[src/rtl/brq_pkg.sv]
`default_nettype none
// ============================================================================
// Module      : brq_pkg
// Description : Shared types and constants for the branch resolve queue.
// Revision    : 1.0 - initial release
// ============================================================================
package brq_pkg;

  localparam int DEFAULT_DEPTH = 4;
  localparam int DEFAULT_PC_W  = 32;
  localparam int DEFAULT_CNT_W = 16;

  // Entry PC field is sized for the widest supported PC; narrower
  // configurations zero-pad on write and truncate on read.
  localparam int PC_MAX_W = 64;

  typedef struct packed {
    logic [PC_MAX_W-1:0] pc;
    logic                taken;
  } brq_entry_t;

  // Pointer width: index bits plus one wrap bit to tell full from empty.
  function automatic int brq_ptr_w(input int depth);
    return $clog2(depth) + 1;
  endfunction

endpackage
`default_nettype wire

[src/rtl/brq_storage.sv]
`default_nettype none
// ============================================================================
// Module      : brq_storage
// Description : DEPTH x entry register array, one write port and a
//               combinational read of the addressed (head) entry.
// Revision    : 1.0 - initial release
// ============================================================================
module brq_storage
  import brq_pkg::*;
#(
  parameter int DEPTH = DEFAULT_DEPTH,
  parameter int AW    = $clog2(DEPTH)
) (
  input  logic             clk,
  input  logic             we_i,
  input  logic [AW-1:0]    waddr_i,
  input  brq_entry_t       wdata_i,
  input  logic [AW-1:0]    raddr_i,
  output brq_entry_t       rdata_o
);

  brq_entry_t mem_q [DEPTH];

  for (genvar gi = 0; gi < DEPTH; gi++) begin : g_entry
    // Capture the pushed entry into its slot; contents need no reset since
    // occupancy is tracked entirely by the pointers.
    always_ff @(posedge clk) begin
      if (we_i && (waddr_i == AW'(gi))) begin
        mem_q[gi] <= wdata_i;
      end
    end
  end

  assign rdata_o = mem_q[raddr_i];

endmodule
`default_nettype wire

[src/rtl/branch_resolve_queue.sv]
`default_nettype none
// ============================================================================
// Module      : branch_resolve_queue
// Description : In-order queue of outstanding branch predictions. Pairs each
//               prediction with its resolved outcome, trains the predictor,
//               and raises a one-cycle mispredict redirect that squashes all
//               younger queued branches.
// Revision    : 1.0 - initial release
// ============================================================================
module branch_resolve_queue
  import brq_pkg::*;
#(
  parameter int DEPTH = DEFAULT_DEPTH,
  parameter int PC_W  = DEFAULT_PC_W,
  parameter int CNT_W = DEFAULT_CNT_W
) (
  input  logic                     clk,
  input  logic                     rst_n,
  input  logic                     pred_valid,
  input  logic                     pred_taken,
  input  logic [PC_W-1:0]          pred_pc,
  output logic                     pred_ready,
  input  logic                     resolve_valid,
  input  logic                     resolve_taken,
  input  logic [PC_W-1:0]          resolve_pc,
  input  logic                     flush,
  output logic                     upd_result,
  output logic                     upd_taken,
  output logic                     mispredict,
  output logic [PC_W-1:0]          mispredict_pc,
  output logic [$clog2(DEPTH):0]   count,
  output logic                     order_err,
  output logic                     underflow_err,
  output logic [CNT_W-1:0]         mispredict_cnt
);

  localparam int AW = $clog2(DEPTH);
  localparam int PW = brq_ptr_w(DEPTH);

  logic [PW-1:0]    wptr_q, wptr_d;
  logic [PW-1:0]    rptr_q, rptr_d;
  logic [PW-1:0]    rptr_next;
  logic             empty, full;
  logic             do_pop, do_push, mispredict_now, squash;
  brq_entry_t       head;
  brq_entry_t       push_entry;
  logic [PC_W-1:0]  head_pc;

  logic             upd_result_q, upd_taken_q, mispredict_q;
  logic [PC_W-1:0]  mispredict_pc_q;
  logic             order_err_q, underflow_err_q;
  logic [CNT_W-1:0] mispredict_cnt_q;

  // ---------------------------------------------------------------- storage
  assign push_entry.pc    = PC_MAX_W'(pred_pc);
  assign push_entry.taken = pred_taken;

  brq_storage #(
    .DEPTH (DEPTH),
    .AW    (AW)
  ) u_storage (
    .clk     (clk),
    .we_i    (do_push),
    .waddr_i (wptr_q[AW-1:0]),
    .wdata_i (push_entry),
    .raddr_i (rptr_q[AW-1:0]),
    .rdata_o (head)
  );

  assign head_pc = head.pc[PC_W-1:0];

  if (PC_W < PC_MAX_W) begin : g_pc_pad
    logic unused_head_pc_hi;
    assign unused_head_pc_hi = |head.pc[PC_MAX_W-1:PC_W];
  end

  // ------------------------------------------------------------ status/flow
  assign empty = (wptr_q == rptr_q);
  assign full  = (wptr_q[AW] != rptr_q[AW]) && (wptr_q[AW-1:0] == rptr_q[AW-1:0]);

  // Ready depends only on current occupancy; a same-cycle pop does not help.
  assign pred_ready     = !full;
  assign do_pop         = resolve_valid && !empty;
  assign mispredict_now = do_pop && (head.taken != resolve_taken);
  assign squash         = flush || mispredict_now;
  assign do_push        = pred_valid && pred_ready && !flush && !mispredict_now;
  assign count          = wptr_q - rptr_q;

  // Next pointer values: a squash collapses the write pointer onto the
  // post-pop read pointer so everything younger is discarded.
  always_comb begin
    rptr_next = rptr_q + (do_pop ? PW'(1) : PW'(0));
    rptr_d    = rptr_next;
    wptr_d    = wptr_q + (do_push ? PW'(1) : PW'(0));
    if (squash) begin
      wptr_d = rptr_next;
    end
  end

  // Pointer registers.
  always_ff @(posedge clk or negedge rst_n) begin
    if (!rst_n) begin
      wptr_q <= '0;
      rptr_q <= '0;
    end else begin
      wptr_q <= wptr_d;
      rptr_q <= rptr_d;
    end
  end

  // Registered training/redirect outputs, sticky errors and mispredict stats.
  always_ff @(posedge clk or negedge rst_n) begin
    if (!rst_n) begin
      upd_result_q     <= 1'b0;
      upd_taken_q      <= 1'b0;
      mispredict_q     <= 1'b0;
      mispredict_pc_q  <= '0;
      order_err_q      <= 1'b0;
      underflow_err_q  <= 1'b0;
      mispredict_cnt_q <= '0;
    end else begin
      upd_result_q <= do_pop;
      mispredict_q <= mispredict_now;
      if (do_pop) begin
        upd_taken_q     <= resolve_taken;
        mispredict_pc_q <= head_pc;
      end
      if (do_pop && (resolve_pc != head_pc)) begin
        order_err_q <= 1'b1;
      end
      if (resolve_valid && empty) begin
        underflow_err_q <= 1'b1;
      end
      if (mispredict_now && (mispredict_cnt_q != {CNT_W{1'b1}})) begin
        mispredict_cnt_q <= mispredict_cnt_q + CNT_W'(1);
      end
    end
  end

  assign upd_result     = upd_result_q;
  assign upd_taken      = upd_taken_q;
  assign mispredict     = mispredict_q;
  assign mispredict_pc  = mispredict_pc_q;
  assign order_err      = order_err_q;
  assign underflow_err  = underflow_err_q;
  assign mispredict_cnt = mispredict_cnt_q;

endmodule
`default_nettype wire

[config.mk]
export PLATFORM = asap7
export DESIGN_NAME = branch_resolve_queue
export DESIGN_NICKNAME = d
export VERILOG_FILES = /design/src/rtl/brq_pkg.sv /design/src/rtl/brq_storage.sv /design/src/rtl/branch_resolve_queue.sv
export SDC_FILE = /design/constraint.sdc
export NUM_CORES = 1
export LEC_CHECK = 0
export BUFFER_PORTS_ARGS = -buffer_cell BUFx2_ASAP7_75t_R
export CORE_ASPECT_RATIO = 2
export CORE_UTILIZATION = 59
export CORNER = BC
export DETAILED_ROUTE_END_ITERATION = 7
export PLACE_DENSITY = 0.82
export SETUP_SLACK_MARGIN = 15.0
export SLEW_MARGIN = 20
export SYNTH_ARGS = -nofsm -noshare
export SYNTH_HDL_FRONTEND = slang
export SYNTH_SLANG_ARGS = --single-unit
[constraint.sdc]
# times in ps, capacitances in fF
create_clock -name clk -period 350 [get_ports clk]
set_input_delay 17.5 -clock clk [delete_from_list [all_inputs] [get_ports clk]]
set_output_delay 17.5 -clock clk [all_outputs]
set_load 1 [all_outputs]
**Yosys cells after proc, flatten, opt, wreduce, memory -nomap -nowiden**

Memory sizes are Yosys's and may differ from the RTL's.
Index checks and enable logic that the tools add are counted.

- Bits in registers: 59
- Bits in writable memories: 132
- Bits of input ports: 71
- Output and inout port bits: 57
- Logic and storage cells: 65
- Memories kept: 1

Memories:

| name | depth | width | rd ports | clocked after Yosys merged registers in | write ports | RTL line | text |
|---|---|---|---|---|---|---|---|
| u_storage.mem_q | 4 | 33 | 1 | 0 | 1 | brq_storage.sv:22 | `brq_entry_t mem_q [DEPTH];` |

- Add/sub/neg operators: 4
- Eq/ne operators: 9
- Muxes and demuxes: 20
- Reductions and logical operators: 22

Operators by type and width:

| operator | number |
|---|---|
| 33-bit two-way mux | 3 |
| 33-bit OR reduction | 3 |
| 32-bit != test | 1 |
| 16-bit by 1-bit adder with 16-bit output, second input constant | 1 |
| 16-bit != test, second input constant | 1 |
| 1-bit logical AND | 13 |
| 1-bit two-way mux | 13 |
| 3-bit by 1-bit adder with 3-bit output | 2 |
| 2-bit two-way mux | 3 |
| 2-bit == test, second input constant | 2 |
| 1-bit logical NOT | 4 |
| 3-bit == test | 1 |
| 3-bit two-way mux | 1 |
| 3-bit subtractor | 1 |
| 2-bit by 1-bit == test with 1-bit output, second input constant | 1 |
| 2-bit == test | 1 |
| 2-bit logical NOT | 1 |
| 1-bit != test | 2 |
| 1-bit logical OR | 1 |

**Depth between registers and ports, before layout**

Gate-level depths: netlist of run 1.

- Word-level depth: 13
- Mapped depth: 11
- Gate-level depth less buffers: 8

**Modules after synthesis**

A second synthesis of run 1 with hierarchy kept.

- Cells, all modules: 1765
- Area total of the unflattened synthesis: 224.765 um2

By module, submodules not included:

| module | times used | cells each | area each (um2) | sequential area each (um2) |
|---|---|---|---|---|
| brq_storage | 1 | 1444 | 177.832 | 75.816 |
| branch_resolve_queue | 1 | 321 | 46.933 | 22.366 |

**Worst setup path after synthesis of run 1**

OpenSTA, ideal clock, no wires.

- Kind: register to register
- Start point: register rptr_q[1]
- End point: memory u_storage.mem_q[3][10] (netlist bit)
- Library setup time: 15.2 ps
- Arrival time: 263.6 ps
- Data required time: 334.8 ps
- Path slack: 71.2 ps
- Cell stages (with the launch flop): 11
- Buffers on the path: 3
- Period minus slack after synthesis: 278.8 ps
- Path through: DFFASRHQNx1 -> BUFx3 -> XOR2x2 -> OR3x2 -> NAND2x2 -> OR3x1 -> AND3x1 -> AND3x1 -> BUFx3 -> BUFx2 -> AO21x1

- Longest elaborated chain between the ends: 13
- Elaborated cells between the ends (all ways): 36
- Classes of those cells: eq/ne (3); mux (16); reduce/logical (16); memory (1)

RTL lines:

| what | RTL line | text |
|---|---|---|
| from (decl) | branch_resolve_queue.sv:41 | `logic [PW-1:0] rptr_q, rptr_d;` |
| from (signal assigned) | branch_resolve_queue.sv:107 | `rptr_q <= rptr_d;` |
| branches (longest 5 deep; another with memory read 4 x 33 bit) | n/a |  |
| 1-bit logical AND (*) | branch_resolve_queue.sv:86 | `assign do_push = pred_valid && pred_ready && !flush && !mispredict_now;` |
| 1-bit logical AND | brq_storage.sv:28 | `if (we_i && (waddr_i == AW'(gi))) begin` |
| 1-bit two-way mux | brq_storage.sv:28 |  |
| 1-bit two-way mux (implied by the code) | brq_storage.sv:29 | `mem_q[gi] <= wdata_i;` |
| 33-bit OR reduction (no line) | n/a |  |
| 2-bit two-way mux (no line) or 1-bit two-way mux (tied branches) (3 in a row) | n/a |  |
| to (decl) | brq_storage.sv:22 |  |

Mark *: on every way between the ends.

**Worst setup path in the final report of run 1**

- Start point: register rptr_q[1]
- End point: register wptr_q[2]

- Elaborated cells between the ends (all ways): 19
- Classes of those cells: add/sub (2); eq/ne (3); mux (3); reduce/logical (10); memory (1)

RTL lines:

| what | RTL line | text |
|---|---|---|
| 3-bit == test | branch_resolve_queue.sv:78 | `assign empty = (wptr_q == rptr_q);` |
| 1-bit logical NOT | branch_resolve_queue.sv:83 | `assign do_pop = resolve_valid && !empty;` |
| 1-bit logical AND | branch_resolve_queue.sv:83 |  |
| 1-bit two-way mux | branch_resolve_queue.sv:92 | `rptr_next = rptr_q + (do_pop ? PW'(1) : PW'(0));` |
| 3-bit by 1-bit adder with 3-bit output (*) | branch_resolve_queue.sv:92 |  |
| named net rptr_d[2] | branch_resolve_queue.sv:41 |  |
| 3-bit two-way mux (*) | branch_resolve_queue.sv:95 | `if (squash) begin` |
| named net wptr_d[2] | branch_resolve_queue.sv:40 | `logic [PW-1:0] wptr_q, wptr_d;` |
| to (signal assigned) | branch_resolve_queue.sv:106 | `wptr_q <= wptr_d;` |
| to (decl) | branch_resolve_queue.sv:40 |  |

The timed path passes the listed nets; every way through them passes the cells marked *.
A chain may end at the register's enable or synchronous reset.

==> flow_summary.ini, run 1 <==
[drt]
drt-initial-drc-count = 153
final_antenna_net_count = 0
routedWlPerCell_um = 1.80
drt_pass1_iterations = 4
routed_wl_mm = 2.67
drc = 0
via_per_inst = 6.34
via_count = 9367

[grt]
grt_util_m4_pct = 2.57
grt_util_all_layers_pct = 11.1
top_usage_layer = M3
overflow = 0
grt_pass1_vias = 8809
grt_pass1_wl_mm = 4.26
grt_use_m3_pct = 25.1
m2_usage_pct = 23.2
grt_max_degree = 60

[timing]
finalHoldViolations = 0
finalSetupViolCount = 0
worstMarginPinSlew_ps = 219
fin_hold_ws_ps = 1.73
rsz0062_at_grt = false
maxSlewHeadroom_pct = 31.5
timing.final.crit_share_pct = 91.5
drv_slew = 0
worst_slack_ps = 29.9
setup_tns_ps = 0
final.min_clock_period_ps = 320
fmax_mhz = 3120
finalClockSkew_ps = 4.65

[die]
start_util_pct = 60.0
die_area_um2 = 296
std_cell_rows = 78
die-width_um = 12.7
die_h_um = 23.3
core_um2 = 224
ios = 128

[placed_design]
pre_cts_slack_ps = 34.2
hpwl_mm = 1.99
port_buffers = 127
place_area_um2 = 149
gp_congestion = 0.534

[min_path]
min_path_cells = 5
hp-class = in -> reg

[layout]
multi_input_area_um2 = 64.6
fill_cells = 1117
fin_area_um2 = 165
layout.nets = 1381
seqCellArea_um2 = 60.9
n_antenna_cell = 0
area_delta_synth_final_pct = 22.5
drive_gt1_share_pct = 39.9

[worst_setup_path]
cp.required_ps = 402
crit_chain = XOR2x2, OR3x2, NAND2x2, BUFx3, INVx1, AND3x1, XNOR2x2, OA21x2, AO21x1
critPathMaxStageDelay_ps = 66
cp_slowest_cell = DFFASRHQNx1
cp-end-kind = register
path_class = reg -> reg
crit_path_max_fanout = 34
start_kind = register
reg2reg_depth = 9
cp.arrival_ps = 373

[clock_tree]
clk_pin_slew_ps = 14
cts.path.max_buffers = 2
cts_buffers = 17
cts-resized-gates = 0
cts_root_buf = BUFx4
clock_sinks = 191
cts_tree = done
ctsHoldBuffers = 142
clk_latency_ps = 64
htree_levels = 4
cts_setup_buffers = 0

[yosys]
synth_area_leaders = DFFHQNx1, DFFASRHQNx1, AO21x1, NOR2x1, XNOR2x2
synthFlopType = DFFHQNx1
yosysTopAreaCellShare_pct = 28.6
synth_cell_types = 32
post-synth-top-count-cell = AO21x1
ys_warn_count = 1
syn_avg_cell_area_um2 = 0.135
synth-seq-cells = 191
syn_inst = 997
yosys.area.top_type = DFFHQNx1
netlist_area_um2 = 134
synthArstFlopShare_pct = 30.9
ys_seq_area_share_pct = 45.3
synth_common_cells = AO21x1, NOR2x1, DFFHQNx1, INVx1

[run]
cap_violations = 0

[outcome]
status = finished, final reports clean

[power_and_ir_drop]
p_total_uw = 5200
p_per_area_nw_per_um2 = 31600
vdd_drop_max_v = 0.0130
p_leak_uw = 0.0961
-- sequential cells by signal (all words and copies together) (netlist names) --
register	flops
underflow_err	1
u_storage.mem_q	132
rptr_q	3
upd_taken	1
mispredict_pc	32
order_err	1
mispredict_cnt	16
wptr_q	3
upd_result	1
mispredict	1
-- area by class of cell --
| type | count | share of cell area, % |
|---|---|---|
| Inverter | 94 | 2.51 |
| Tie cell | 59 | 1.57 |
| Timing Repair Buffer | 297 | 13.8 |
| Sequential cell | 191 | 37.0 |
| Clock buffer | 23 | 2.81 |
| Tap cell | 156 | 2.76 |
| Clock inverter | 8 | 0.407 |
| Multi-Input combinational cell | 649 | 39.2 |
-- routing by layer --
metal	share of wire, %	routed length (um)
M2	34	917
M3	54	1440
M4	8.9	238
M5	2.4	65
M6	0	0
M7	0	0
-- power breakdown --
| part | switching (uW) | internal [uW] |
|---|---|---|
| Combinational | 1150 | 1520 |
| Clock | 303 | 382 |
| Sequential | 302 | 1540 |
| Total | 1760 | 3440 |
-- metrics by stage --
stage          instances  util (%)
6_report            1477      73.5
5_1_grt             1477      73.5
2_1_floorplan       1055         -
3_5_place_dp        1304      66.5
3_3_place_gp        1304      66.5
4_1_cts             1477      73.5
-- path summary, 6_finish.rpt --
check	start	to	slack, ps
setup / recovery	rptr_q[1]	wptr_q[2]	30
min in group asynchronous	rst_n	mispredict_cnt[7]	7
setup reg to reg	rptr_q[1]	wptr_q[2]	30
hold / removal	flush	wptr_q[2]	2
max in group asynchronous	rst_n	mispredict_cnt[8]	283
hold reg to reg	underflow_err	underflow_err	38
-- cells in the final DEF, fill, tap and decap left out, types with 8 or more instances in the layout --
cell / netlist / layout
XNOR2x2: 38 / 38
NAND2x1: 28 / 28
AND3x1: 12 / 8
TIEHIx1: 1 / 59
DFFASRHQNx1: 59 / 59
OR3x1: 15 / 15
BUFx2: 52 / 271
AO21x1: 195 / 195
BUFx6f: 3 / 10
AND2x2: 59 / 59
INVx1: 94 / 93
OA211x2: 32 / 32
OA21x2: 31 / 31
XOR2x2: 18 / 18
AOI21x1: 31 / 31
BUFx10: 0 / 16
OR2x2: 14 / 14
OAI21x1: 14 / 14
NOR2x1: 137 / 137
BUFx3: 7 / 18
DFFHQNx1: 132 / 132
-- critical path: cells and delay by family (launching register included) --
family	cells	cell delay, ps
AO/OA/AOI/OAI	2	27
XOR/XNOR	2	53
buffers and inverters	2	86
flip-flops	1	66
AND/OR/NAND/NOR	3	66
-- kinds of logic after synthesis --
| group | after synthesis | synth area share (%) |
|---|---|---|
| XOR/XNOR | 58 | 6.94 |
| AO/OA/AOI/OAI | 306 | 22.1 |
| buffers and inverters | 156 | 6.66 |
| flip-flops | 191 | 45.3 |
| AND/OR/NAND/NOR | 284 | 18.9 |
| other | 1 | 0.0325 |
| adder cells (fa/ha/maj) | 1 | 0.152 |
(Power assumes the default switching activity.)
==> run 2, diff against run 1 <==
--- a/config.mk
+++ b/config.mk
@@ -6,11 +6,10 @@
 export NUM_CORES = 1
 export LEC_CHECK = 0
 export BUFFER_PORTS_ARGS = -buffer_cell BUFx2_ASAP7_75t_R
-export CORE_ASPECT_RATIO = 2
-export CORE_UTILIZATION = 59
+export CORE_ASPECT_RATIO = 1.25
+export CORE_UTILIZATION = 40
 export CORNER = BC
 export DETAILED_ROUTE_END_ITERATION = 7
-export PLACE_DENSITY = 0.82
 export SETUP_SLACK_MARGIN = 15.0
 export SLEW_MARGIN = 20
 export SYNTH_ARGS = -nofsm -noshare
==> constraint.sdc (replaced) <==
# times in ps, capacitances in fF
create_clock -name clk -period 370 [get_ports clk]
set_input_delay 18.5 -clock clk [delete_from_list [all_inputs] [get_ports clk]]
set_output_delay 18.5 -clock clk [all_outputs]
set_load 1 [all_outputs]
==> flow_summary.ini, run 2 (synthesis gave the netlist of run 1 again) <==
[layout]
layout_common_cells = BUFx2, AO21x1, NOR2x1, DFFHQNx1, INVx1
layout.nets = 1373
n_antenna_cell = 0
final_cells = 1463
final_common_cell = BUFx2
seqCellArea_um2 = 60.9
top_register = u_storage.mem_q
largest_reg_flops = 132
fill_cells = 1778
drive_gt1_share_pct = 39.5
area_delta_synth_final_pct = 22.4
multi_input_area_um2 = 64.6

[min_path]
hp-class = in -> async

[worst_setup_path]
cp.arrival_ps = 381
path_class = reg -> reg
r2r_slack_ps = 48
crit_path_max_fanout = 21
start_kind = register
cp-end-kind = register
timing.rr.start = rptr_q[1]
cp.required_ps = 430
reg2reg_depth = 10
critPathLaunch = rptr_q[1]
rr_endpoint = u_storage.mem_q[1][9]
crit_end = u_storage.mem_q[1][9]

[grt]
overflow = 0
grt_pass1_wl_mm = 4.50
grt_util_all_layers_pct = 8.47
grt_max_degree = 60
grt_pass1_vias = 8604

[outcome]
violations = hold timing
status = finished with violations

[timing]
final.min_clock_period_ps = 322
finalSetupViolCount = 0
finalHoldViolations = 1
maxSlewHeadroom_pct = 31.0
fin_hold_ws_ps = -1.48
finalClockSkew_ps = 3.99
drv_slew = 0
fmax_mhz = 3110
setup_tns_ps = 0
timing.final.crit_share_pct = 86.9
rsz0062_at_grt = false
worstMarginPinSlew_ps = 221

[die]
start_util_pct = 40.6
std_cell_rows = 75
die-width_um = 18.4
core_um2 = 331
ios = 128
die_area_um2 = 414
die_h_um = 22.5

[run]
cap_violations = 0

[power_and_ir_drop]
p_per_area_nw_per_um2 = 30300
vdd_drop_max_v = 0.00839
p_leak_uw = 0.0959

[clock_tree]
cts_tree = done
cts-resized-gates = 0
htree_levels = 4
clk_latency_ps = 64
cts.path.max_buffers = 2
cts_buffers = 17
cts_root_buf = BUFx4
clock_sinks = 191
clk_pin_slew_ps = 14

[drt]
routed_wl_mm = 2.86
drc = 0
drt-initial-drc-count = 201
final_antenna_net_count = 0
drt_pass1_iterations = 4
routedWlPerCell_um = 1.96
via_count = 9312
via_per_inst = 6.37

[placed_design]
hpwl_mm = 2.05
gp_congestion = 0.582
port_buffers = 127
dpl.cell_count = 1291
## run 2: cell count changes in the layout (fill, tap and decap cells not counted)
cell,delta
INVx5,+1
INVx4,-1
BUFx12,+2
BUFx24,+1
CKINVDCx5p33,+1
BUFx6f,-3
INVx2,+2
INVx6,-1
BUFx3,-4
BUFx4f,-1
INVx3,-5
## run 2: worst min-delay path by stage
stage,cells after the start,slack (ps),endpoint
2_1_floorplan,0,2,mispredict
3_3_place_gp,1,37,order_err
3_5_place_dp,1,38,underflow_err
4_1_cts,5,0.6,wptr_q[2]
5_1_grt,5,1,wptr_q[0]
6_report,2,-1,mispredict_cnt[3]
## run 2: critical path, stage by stage (launching register included)
cell and delay [ps]:
DFFASRHQNx1 66, XOR2x2 29, OR3x2 28, NAND2x2 9, OR3x1 23, AND3x1 29
AND3x2 50, BUFx6f 30, NOR2x1 9, AO21x1 16, BUFx2 13
## run 2: metal layers
| layer | global-route usage, % | wire (um) | up-vias |
|---|---|---|---|
| M1 | - | - | 3796 |
| M2 | 20.8 | 1260 | 5069 |
| M3 | 16.5 | 1350 | 375 |
| M4 | 1.72 | 177 | 72 |
| M5 | 2.47 | 79 | 0 |
| M6 | 0 | 0 | 0 |
| M7 | 0 | 0 | - |
## run 2: report_power, final
group          switching (uW)  leakage [uW]  internal (uW)
clock network             292       0.00558            425
registers                 283        0.0274           1460
logic                    1100        0.0629           1420
total                    1670        0.0959           3310
## run 2: area by class of cell
type / count / share of cell area [%]
multi-input combinational: 649 / 39.3
inverter: 94 / 2.51
tie: 59 / 1.57
clock buffer: 26 / 3.33
clock inverter: 5 / 0.390
timing repair buffer: 289 / 13.2
sequential: 191 / 37.0
tap: 150 / 2.66
## run 2: per-stage QoR
step	cell area [um^2]	utilization [%]	setup WS (ps)	total power, uW
after detailed placement	148	44.7	60.3	4180
after global placement	148	44.7	61.8	4170
after global routing	164	49.6	40.4	5160
after floorplan	137	-	91.2	3820
final	164	49.6	48.5	4980
after CTS	164	49.6	51.3	5000
## run 2: timing repair
item,4_1_cts,5_1_grt
endpoints found under the hold margin,152,0
hold buffers,141,0
setup buffers,0,0
==> run 3, diff against run 2 <==
--- a/config.mk
+++ b/config.mk
@@ -6,7 +6,9 @@
 export NUM_CORES = 1
 export LEC_CHECK = 0
 export BUFFER_PORTS_ARGS = -buffer_cell BUFx2_ASAP7_75t_R
+export CAP_MARGIN = 40
 export CORE_ASPECT_RATIO = 1.25
+export CORE_MARGIN = 1
 export CORE_UTILIZATION = 40
 export CORNER = BC
 export DETAILED_ROUTE_END_ITERATION = 7
==> constraint.sdc (replaced) <==
# times in ps, capacitances in fF
create_clock -name clk -period 320 [get_ports clk]
set_input_delay 16 -clock clk [delete_from_list [all_inputs] [get_ports clk]]
set_output_delay 16 -clock clk [all_outputs]
set_load 1 [all_outputs]
==> flow_summary.ini, run 3 (synthesis gave the netlist of run 1 again) <==
[drt]
via_count = 9280
drt-m2-wl_mm = 1.25
routedWlPerCell_um = 1.93
drt_pass1_iterations = 4
m3WireLength_mm = 1.34
routed-wl-m4_um = 167
drt-initial-drc-count = 189
final_antenna_net_count = 0
routed_wl_mm = 2.85
via_per_inst = 6.29
drc = 0

[layout]
final_cells = 1476
layout_common_cells = BUFx2, AO21x1, NOR2x1, DFFHQNx1, INVx1
largest_reg_flops = 132
n_antenna_cell = 0
layout.nets = 1385
drive_gt1_share_pct = 40.1
final_common_cell = BUFx2
area_delta_synth_final_pct = 23.5
fill_cells = 1805
top_register = u_storage.mem_q

[timing]
final.min_clock_period_ps = 295
timing.final.crit_share_pct = 92.1
finalHoldViolations = 0
finalClockSkew_ps = 4.38
maxSlewHeadroom_pct = 71.6
drv_slew = 0
setup_tns_ps = 0
worstMarginPinSlew_ps = 90.8
rsz0062_at_grt = false
finalSetupViolCount = 0
fmax_mhz = 3390

[clock_tree]
clk_latency_ps = 65
clock_sinks = 191
cts_root_buf = BUFx4
cts_buffers = 17
clk_pin_slew_ps = 14
cts.path.max_buffers = 2
cts_tree = done
htree_levels = 4

[grt]
grt_pass1_wl_mm = 4.51
grt_pass1_vias = 8694
overflow = 0
grt_max_degree = 52
grt_util_all_layers_pct = 8.50

[worst_setup_path]
r2r_slack_ps = 25
crit_path_max_fanout = 28
path_class = reg -> reg
cp.required_ps = 379
cp.arrival_ps = 354
start_kind = register
cp-end-kind = register

[power_and_ir_drop]
p_per_area_nw_per_um2 = 34700
vdd_drop_max_v = 0.0110
p_leak_uw = 0.0969

[placed_design]
port_buffers = 127
dpl.cell_count = 1296
hpwl_mm = 2.05
gp_congestion = 0.592

[die]
core_um2 = 331
ios = 128
die_area_um2 = 414
die_h_um = 22.5
die-width_um = 18.4
std_cell_rows = 75
start_util_pct = 40.6

[outcome]
status = finished, final reports clean

[run]
cap_violations = 0

[min_path]
hp-class = in -> reg
[run 3: cell count changes in the layout (fill, tap and decap cells not counted), moves of 2 or more]
cell / previous run / this run
INVx2: 3 / 1
BUFx3: 14 / 19
INVx3: 0 / 3
BUFx2: 271 / 275
[run 3: metrics by stage]
stage | hold WS, ps | setup slack, ps | instance area [um^2] | util [%] | total power, uW
after floorplan | -0.903 | 41.2 | 137 | - | 4410
after global placement | 35.4 | 31.2 | 148 | 44.8 | 4830
after detailed placement | 34.2 | 26.2 | 149 | 44.9 | 4840
after CTS | 0.206 | 16.5 | 166 | 50.0 | 5780
after global routing | 0.244 | 19.4 | 166 | 50.1 | 5970
final | 4.24 | 25.4 | 166 | 50.1 | 5760
[run 3: power by group]
part | internal (uW) | switching [uW] | total, uW | leakage [uW]
logic | 1660 | 1280 | 2940 | 0.0639
clock network | 473 | 353 | 827 | 0.00556
registers | 1680 | 318 | 2000 | 0.0274
total | 3820 | 1950 | 5760 | 0.0969
[run 3: routing by layer]
layer | share of wire, % | GRT usage, %
M2 | 44 | 20.7
M3 | 47 | 16.4
M4 | 5.9 | 2.00
M5 | 3.2 | 2.53
M6 | 0 | 0
M7 | 0 | 0
[run 3: path summary, 6_finish.rpt]
| check | cells after the start | end | startpoint |
|---|---|---|---|
| worst max-delay path | 10 | u_storage.mem_q[2][5] | rptr_q[0] |
| worst min-delay path | 5 | u_storage.mem_q[0][19] | pred_pc[18] |
| worst max register to register | 10 | u_storage.mem_q[2][5] | rptr_q[0] |
| worst min register to register | 1 | underflow_err | underflow_err |
| max in group asynchronous | 5 | rptr_q[0] | rst_n |
| min in group asynchronous | 6 | mispredict_cnt[5] | rst_n |
[run 3: worst max-delay path, cell delays in order (launching register included)]
cell and delay (ps):
DFFASRHQNx1 57, XOR2x2 31, OR3x2 28, NAND2x2 9, OR3x1 23, AND3x1 29
AND3x2 25, BUFx3 34, NOR2x1 14, AO21x1 17, BUFx2 13
[run 3: area by class of cell]
class	instances	area, um^2	share of cell area, %
Multi-Input combinational cell	649	64.6	38.9
Timing Repair Buffer	301	23.1	13.9
Clock buffer	24	5.18	3.12
Clock inverter	8	1.17	0.703
Tap cell	150	4.37	2.64
Tie cell	59	2.58	1.56
Inverter	94	4.13	2.49
Sequential cell	191	60.9	36.7
[run 3: what timing repair did]
item                                    in CTS  in global routing
endpoints found under the setup margin       0                 21
setup buffers                                0                  2
resized for setup                            0                  0
hold buffers                               144                  2
endpoints found under the hold margin      182                  4
